### src/rtl/byte_queue.sv
`default_nettype none
// ============================================================================
//  Module   : byte_queue
//  Purpose  : Synchronous FIFO byte queue. Writes enter at the tail, reads
//             leave at the head. Push and pop strobes are independent, so
//             both ends can operate in the same cycle. Read data is
//             registered (1-clock latency) and flagged with dvalid.
//
//  Ports    : clk        rising-edge clock
//             rst        asynchronous active-high reset
//             push       write strobe, datain captured when accepted
//             datain     write data [DATA_W]
//             pop        read strobe
//             dataout    registered read data [DATA_W]
//             dvalid     one-cycle pulse, dataout updated by an accepted pop
//             full       count == DEPTH
//             empty      count == 0
//             count      entries held, 0..DEPTH [ADDR_W+1]
//             overflow   one-cycle pulse, push rejected
//             underflow  one-cycle pulse, pop rejected
//             almost_full / almost_empty  (only with QUEUE_ALMOST_FLAGS_EN)
//
//  Options  : `define QUEUE_ALMOST_FLAGS_EN adds parameter ALMOST_LVL and the
//             registered almost_full (count >= DEPTH-ALMOST_LVL) and
//             almost_empty (count <= ALMOST_LVL) outputs.
//
//  Revision : 1.0  initial release
// ============================================================================
module byte_queue #(
    parameter int DATA_W = 8,
    parameter int ADDR_W = 8
`ifdef QUEUE_ALMOST_FLAGS_EN
    ,
    parameter int ALMOST_LVL = 4
`endif
) (
    input  logic              clk,
    input  logic              rst,
    input  logic              push,
    input  logic [DATA_W-1:0] datain,
    input  logic              pop,
    output logic [DATA_W-1:0] dataout,
    output logic              dvalid,
    output logic              full,
    output logic              empty,
    output logic [ADDR_W:0]   count,
    output logic              overflow,
    output logic              underflow
`ifdef QUEUE_ALMOST_FLAGS_EN
    ,
    output logic              almost_full,
    output logic              almost_empty
`endif
);

    localparam int DEPTH = 2 ** ADDR_W;
    localparam logic [ADDR_W:0]   C_DEPTH_CNT = (ADDR_W + 1)'(DEPTH);
    localparam logic [ADDR_W:0]   C_CNT_ONE   = (ADDR_W + 1)'(1);
    localparam logic [ADDR_W-1:0] C_PTR_ONE   = ADDR_W'(1);

    // Storage is deliberately not reset.
    logic [DATA_W-1:0] mem [DEPTH];

    logic [ADDR_W-1:0] wr_ptr_q, wr_ptr_d;
    logic [ADDR_W-1:0] rd_ptr_q, rd_ptr_d;
    logic [ADDR_W:0]   count_q,  count_d;
    logic [DATA_W-1:0] dataout_q, dataout_d;
    logic              dvalid_q;
    logic              full_q, empty_q;
    logic              overflow_q, underflow_q;

    logic w_pop_acc;
    logic w_push_acc;

    // A pop is only ever refused when empty. A push into a full queue is
    // allowed when the same-cycle pop frees the head slot; in that case
    // wr_ptr == rd_ptr and the read below sees the old entry because the
    // memory write only lands at the clock edge.
    assign w_pop_acc  = pop && !empty_q;
    assign w_push_acc = push && (!full_q || w_pop_acc);

    always_comb begin
        wr_ptr_d  = wr_ptr_q;
        rd_ptr_d  = rd_ptr_q;
        count_d   = count_q;
        dataout_d = dataout_q;

        if (w_push_acc) begin
            wr_ptr_d = wr_ptr_q + C_PTR_ONE;
        end
        if (w_pop_acc) begin
            rd_ptr_d  = rd_ptr_q + C_PTR_ONE;
            dataout_d = mem[rd_ptr_q];
        end

        if (w_push_acc && !w_pop_acc) begin
            count_d = count_q + C_CNT_ONE;
        end else if (!w_push_acc && w_pop_acc) begin
            count_d = count_q - C_CNT_ONE;
        end
    end

    always_ff @(posedge clk) begin
        if (w_push_acc) begin
            mem[wr_ptr_q] <= datain;
        end
    end

    always_ff @(posedge clk or posedge rst) begin
        if (rst) begin
            wr_ptr_q    <= '0;
            rd_ptr_q    <= '0;
            count_q     <= '0;
            dataout_q   <= '0;
            dvalid_q    <= 1'b0;
            full_q      <= 1'b0;
            empty_q     <= 1'b1;
            overflow_q  <= 1'b0;
            underflow_q <= 1'b0;
        end else begin
            wr_ptr_q    <= wr_ptr_d;
            rd_ptr_q    <= rd_ptr_d;
            count_q     <= count_d;
            dataout_q   <= dataout_d;
            dvalid_q    <= w_pop_acc;
            // Flags come from the next count so they line up with count_q.
            full_q      <= (count_d == C_DEPTH_CNT);
            empty_q     <= (count_d == '0);
            overflow_q  <= push && !w_push_acc;
            underflow_q <= pop && !w_pop_acc;
        end
    end

`ifdef QUEUE_ALMOST_FLAGS_EN
    localparam logic [ADDR_W:0] C_AF_LVL = (ADDR_W + 1)'(DEPTH - ALMOST_LVL);
    localparam logic [ADDR_W:0] C_AE_LVL = (ADDR_W + 1)'(ALMOST_LVL);

    logic almost_full_q, almost_empty_q;

    always_ff @(posedge clk or posedge rst) begin
        if (rst) begin
            almost_full_q  <= 1'b0;
            almost_empty_q <= 1'b1;
        end else begin
            almost_full_q  <= (count_d >= C_AF_LVL);
            almost_empty_q <= (count_d <= C_AE_LVL);
        end
    end

    assign almost_full  = almost_full_q;
    assign almost_empty = almost_empty_q;
`endif

    assign dataout   = dataout_q;
    assign dvalid    = dvalid_q;
    assign full      = full_q;
    assign empty     = empty_q;
    assign count     = count_q;
    assign overflow  = overflow_q;
    assign underflow = underflow_q;

endmodule
`default_nettype wire
### config.mk
export PLATFORM = ihp-sg13g2
export DESIGN_NAME = byte_queue
export DESIGN_NICKNAME = d
export VERILOG_FILES = /design/src/rtl/byte_queue.sv
export SDC_FILE = /design/constraint.sdc
export NUM_CORES = 2
export LEC_CHECK = 0
export ABC_AREA = 0
export BUFFER_PORTS_ARGS = -buffer_cell sg13g2_buf_2
export CORE_MARGIN = 20
export CORE_UTILIZATION = 45
export CTS_CLUSTER_SIZE = 6
export DETAILED_ROUTE_END_ITERATION = 8
export GPL_TIMING_DRIVEN = 0
export PLACE_DENSITY_LB_ADDON = 0.15
export SETUP_SLACK_MARGIN = 0.02
export SKIP_CTS_REPAIR_TIMING = 1
export SYNTH_ARGS = -nofsm -noshare
export SYNTH_HDL_FRONTEND = slang
export SYNTH_SLANG_ARGS = --single-unit
### constraint.sdc
create_clock -name clk -period 4.7 [get_ports clk]
set_clock_uncertainty 0.2 [all_clocks]
set_input_delay 0.47 -clock clk [delete_from_list [all_inputs] [get_ports clk]]
set_output_delay 0.47 -clock clk [all_outputs]
set_load 0.005 [all_outputs]
==> qor_table.md <==
| Parameter | This run | Unit |
|---|---|---|
| Std-Cell Rows | 166 | - |
| Most area-consuming cells after synthesis | sg13g2_dfrbpq_1 (57%), sg13g2_mux2_1 (21%), sg13g2_mux4_1 (11%), sg13g2_buf_4 (2.0%), sg13g2_buf_8 (1.3%) | - |
| Max Cap Viol | 0 | - |
| Global-route congestion overflow total | 0 | - |
| Number of warnings printed during yosys synthesis | 1 | - |
| Vias after detailed routing | 68220 | - |
| Register area share after synthesis | 0.5676 | - |
| Synth Area per Inst | 27.11 | um^2 |
| Number of remaining DRC errors | 0 | - |
| Data arrival time of the critical path | 4.90 | ns |
| Critical Path Fanout Max | 8 | - |
| Top library cells by usage in the layout, fill and taps aside | sg13g2_mux2_1 (2090), sg13g2_dfrbpq_1 (2086), sg13g2_tiehi (2048) | - |
| Final net count | 9600 | - |
| Maximum frequency from static timing analysis | 212.0 | MHz |
| Tightest slew margin relative to the limit | 0.5228 | - |
| Area fraction of the dominant cell type after synthesis | 0.5676 | - |
| RSZ-0062 raised after global routing | no | - |
| Routed wire per std cell | 66.02 | um |
| CTS tree | done | - |
| Number of DRC violations after detailed-routing iteration 0 | 6729 | - |
| Class of the most critical hold timing path | flop to flop | - |
| Max incr delay on CP | 0.81 | ns |
| Die outline area | 0.4523 | mm^2 |
| CP top delay family | buffers and inverters | - |
| Number of top-level design ports | 34 | - |
| Placer congestion estimate | 0.5961 | - |
| Kind of start point of the critical path | flop | - |
| Reg clk slew, reported paths | 0.02 | ns |
| Data required time at the worst endpoint | 4.89 | ns |
| Vias in the first global route | 67260 | - |
| Number of library cell types mapped by synthesis | 41 | - |
| Run status | finished with violations | - |
| CORE AREA | 0.3967 | mm^2 |
| Sequential cell area in the final layout | 0.1022 | mm^2 |
| Shortest period the worst path allows | 4.717 | ns |
| Final Util | 0.5538 | - |
| Switching share of total power | 0.2729 | - |
| Multi-input gate area | 0.06776 | mm^2 |
| Total internal power | 48.58 | mW |
| Crit path buf inv count | 6 | - |
| P_sw | 18.24 | mW |
| Cell-by-cell trace of the critical path | buf_8, buf_16, buf_8, buf_1, buf_8, buf_1, mux4_1, mux4_1, a21oi_1, nand3_1, a22oi_1, o21ai_1 | - |
| Leading register cell type out of synthesis | sg13g2_dfrbpq_1 | - |
| Clock root buffer master | sg13g2_buf_16 | - |
| P&R area growth vs syn | 22.01 | % |
| Post-synthesis cell count | 6641 | - |
| DP Worst Slack | -1.260 | ns |
| Die width | 672.5 | um |
| Buffers from clock root to sink, at most | 4 | - |
| Power after layout | 66.84 | mW |
| Cell with the biggest individual delay on the critical path | sg13g2_buf_1 | - |
| CP Capture Type | flop | - |
| Initial Utilization | 0.4539 | - |
| Leading cell type in the layout, fill and taps excluded | sg13g2_mux2_1 | - |
| Final routed wirelength across all metal layers | 635800 | um |
| Antenna violations before repair | 34 | - |
| Final sum of negative setup slack | -0.01667 | ns |
| Clock Latency Late Sink | 0.51 | ns |
| Post-route ant nets | 0 | - |
| Metal4 Wirelength | 63510 | um |
| Standby leakage power | 12760 | nW |
| Largest area contributor in the synthesized netlist | sg13g2_dfrbpq_1 | - |
| Part of the power in registers | 0.400 | - |
| Busiest metal layer after global routing | Metal2 | - |
| Total of buffers placed on input and output ports | 24 | - |
| Power share of the clock group | 0.313 | - |
| Final setup vio count | 1 | - |
| Clock Sink Count | 2086 | - |
| Metal3 Track Usage GR | 0.2923 | - |
| Sum of routed wire segments on Metal2 | 270900 | um |
| Total of flip-flops plus latches after synthesis | 2086 | - |
| Final worst-path cycle share | 1.004 | - |
| Global routing usage summed across all routing layers | 0.1756 | - |
| Setup WS post-layout | -0.01667 | ns |
| Peak supply drop | 25.87 | mV |
| Number of clock buffers inserted by TritonCTS | 429 | - |
| Detailed-router iteration count before antenna repair | 5 | - |
| Type of the worst setup path | flop to flop | - |
| Clock H-tree levels | 6 | - |
| Tap cell instance count | 0 | - |
| Wire length on Metal3 | 287800 | um |
| Least-Margin Pin Slew | 1.197 | ns |
| GR Layer Usage Metal4 | 0.04315 | - |
| Largest net degree at the start of global routing | 17 | - |
| Metal2 Use GR | 0.3656 | - |
| Filler cell count in the final layout | 19500 | - |
| DP HPWL | 492600 | um |
| Number of max-fanout violations in the final report | 4 | - |
| Share of total power in combinational logic | 0.287 | - |
| Netlist area before placement | 0.1800 | mm^2 |
| Final Hold Vio Count | 0 | - |
| Violations in the final reports | max-fanout violations, negative setup slack | - |
| Critical Path Most Common Cell | sg13g2_buf_8 | - |
| Number of max-slew violations in the final report | 0 | - |
| Power per Cell Area | 304.3 | mW/mm^2 |
| Share of final-layout standard cells stronger than drive strength 1 | 0.1155 | - |
| Wire length of the first global-routing pass | 804600 | um |
| Vias per Instance | 7.084 | - |
| Die boundary height | 672.5 | um |
==> cell families after synthesis <==
| kind of cell | Yosys count | share of synthesized area |
|---|---|---|
| mux | 2604 | 0.3194 |
| other cells | 1 | 0.00004031 |
| flops | 2086 | 0.5676 |
| xor+xnor | 25 | 0.002016 |
| compound gates | 332 | 0.01923 |
| simple gates | 759 | 0.03564 |
| buf+inv | 834 | 0.05606 |
==> metrics by stage <==
| step | instances | hold slack (ns) | instance area (um^2) |
|---|---|---|---|
| detailed placement | 9155 | 0.07225 | 198400 |
| finish | 9631 | 0.07687 | 219700 |
| global route | 9623 | 0.05030 | 219600 |
| global placement | 8712 | 0.06298 | 195100 |
| CTS | 9621 | -0.2054 | 219500 |
| floorplan | 8688 | 0.05113 | 194900 |
==> cell usage after synthesis, types with 27 or more instances <==
cell type and count:
sg13g2_mux4_1 514, sg13g2_buf_1 292, sg13g2_nand2b_1 129, sg13g2_a221oi_1 45
sg13g2_and2_1 30, sg13g2_nor2_2 27, sg13g2_a21oi_1 51, sg13g2_a22oi_1 90
sg13g2_o21ai_1 134, sg13g2_nand3_1 64, sg13g2_dfrbpq_1 2086, sg13g2_nand2_1 191
sg13g2_mux2_1 2090, sg13g2_nor2_1 200, sg13g2_buf_8 99, sg13g2_buf_4 254
sg13g2_buf_2 159
==> worst register-to-register path: stages (launching register included) <==
cell and delay (ns):
sg13g2_dfrbpq_1 0.19, sg13g2_buf_8 0.11, sg13g2_buf_16 0.09, sg13g2_buf_8 0.09
sg13g2_buf_1 0.71, sg13g2_buf_8 0.30, sg13g2_buf_1 0.82, sg13g2_mux4_1 0.44
sg13g2_mux4_1 0.43, sg13g2_a21oi_1 0.44, sg13g2_nand3_1 0.46, sg13g2_a22oi_1 0.27
sg13g2_o21ai_1 0.10
==> flip-flops by register name, indices dropped and copies added (netlist names) <==
name / flops
overflow: 1
empty: 1
underflow: 1
mem: 2048
rd_ptr_q: 8
wr_ptr_q: 8
dataout: 8
count: 9
dvalid: 1
full: 1
==> final cells by class <==
type	instances	area share
sequential	2086	0.4652
tie	2048	0.06766
clock buffer	465	0.09602
multi-input combinational	3720	0.3085
buffer	812	0.04528
clock inverter	1	0.00003304
antenna	8	0.0001982
inverter	22	0.0006690
timing repair buffer	469	0.01647
==> per-layer routing <==
metal   vias to the layer above  part of all wire
Metal2                    33890              0.43
Metal1                    30290                 -
Metal5                        -             0.021
Metal4                      429              0.10
Metal3                     3612              0.45
==> power groups by stage <==
stage	clock network, mW	registers (mW)	logic, mW
final	20.9	26.7	19.2
after global routing	21.4	26.8	19.4
after CTS	20.7	26.7	18.9
after detailed placement	0	26.9	18.9
after global placement	0	26.8	16.7
after floorplan	0	26.7	9.70
==> final timing paths <==
kind	cells past startpoint	slack, ns	start	end
max in group asynchronous	6	2.99	rst	dataout[1]
max	12	-0.02	rd_ptr_q[0]	dataout[3]
min	1	0.08	empty	underflow
min in group asynchronous	3	0.25	rst	wr_ptr_q[4]
min reg2reg	1	0.08	empty	underflow
max reg2reg	12	-0.02	rd_ptr_q[0]	dataout[3]
Power figures use the tool's default switching activity.
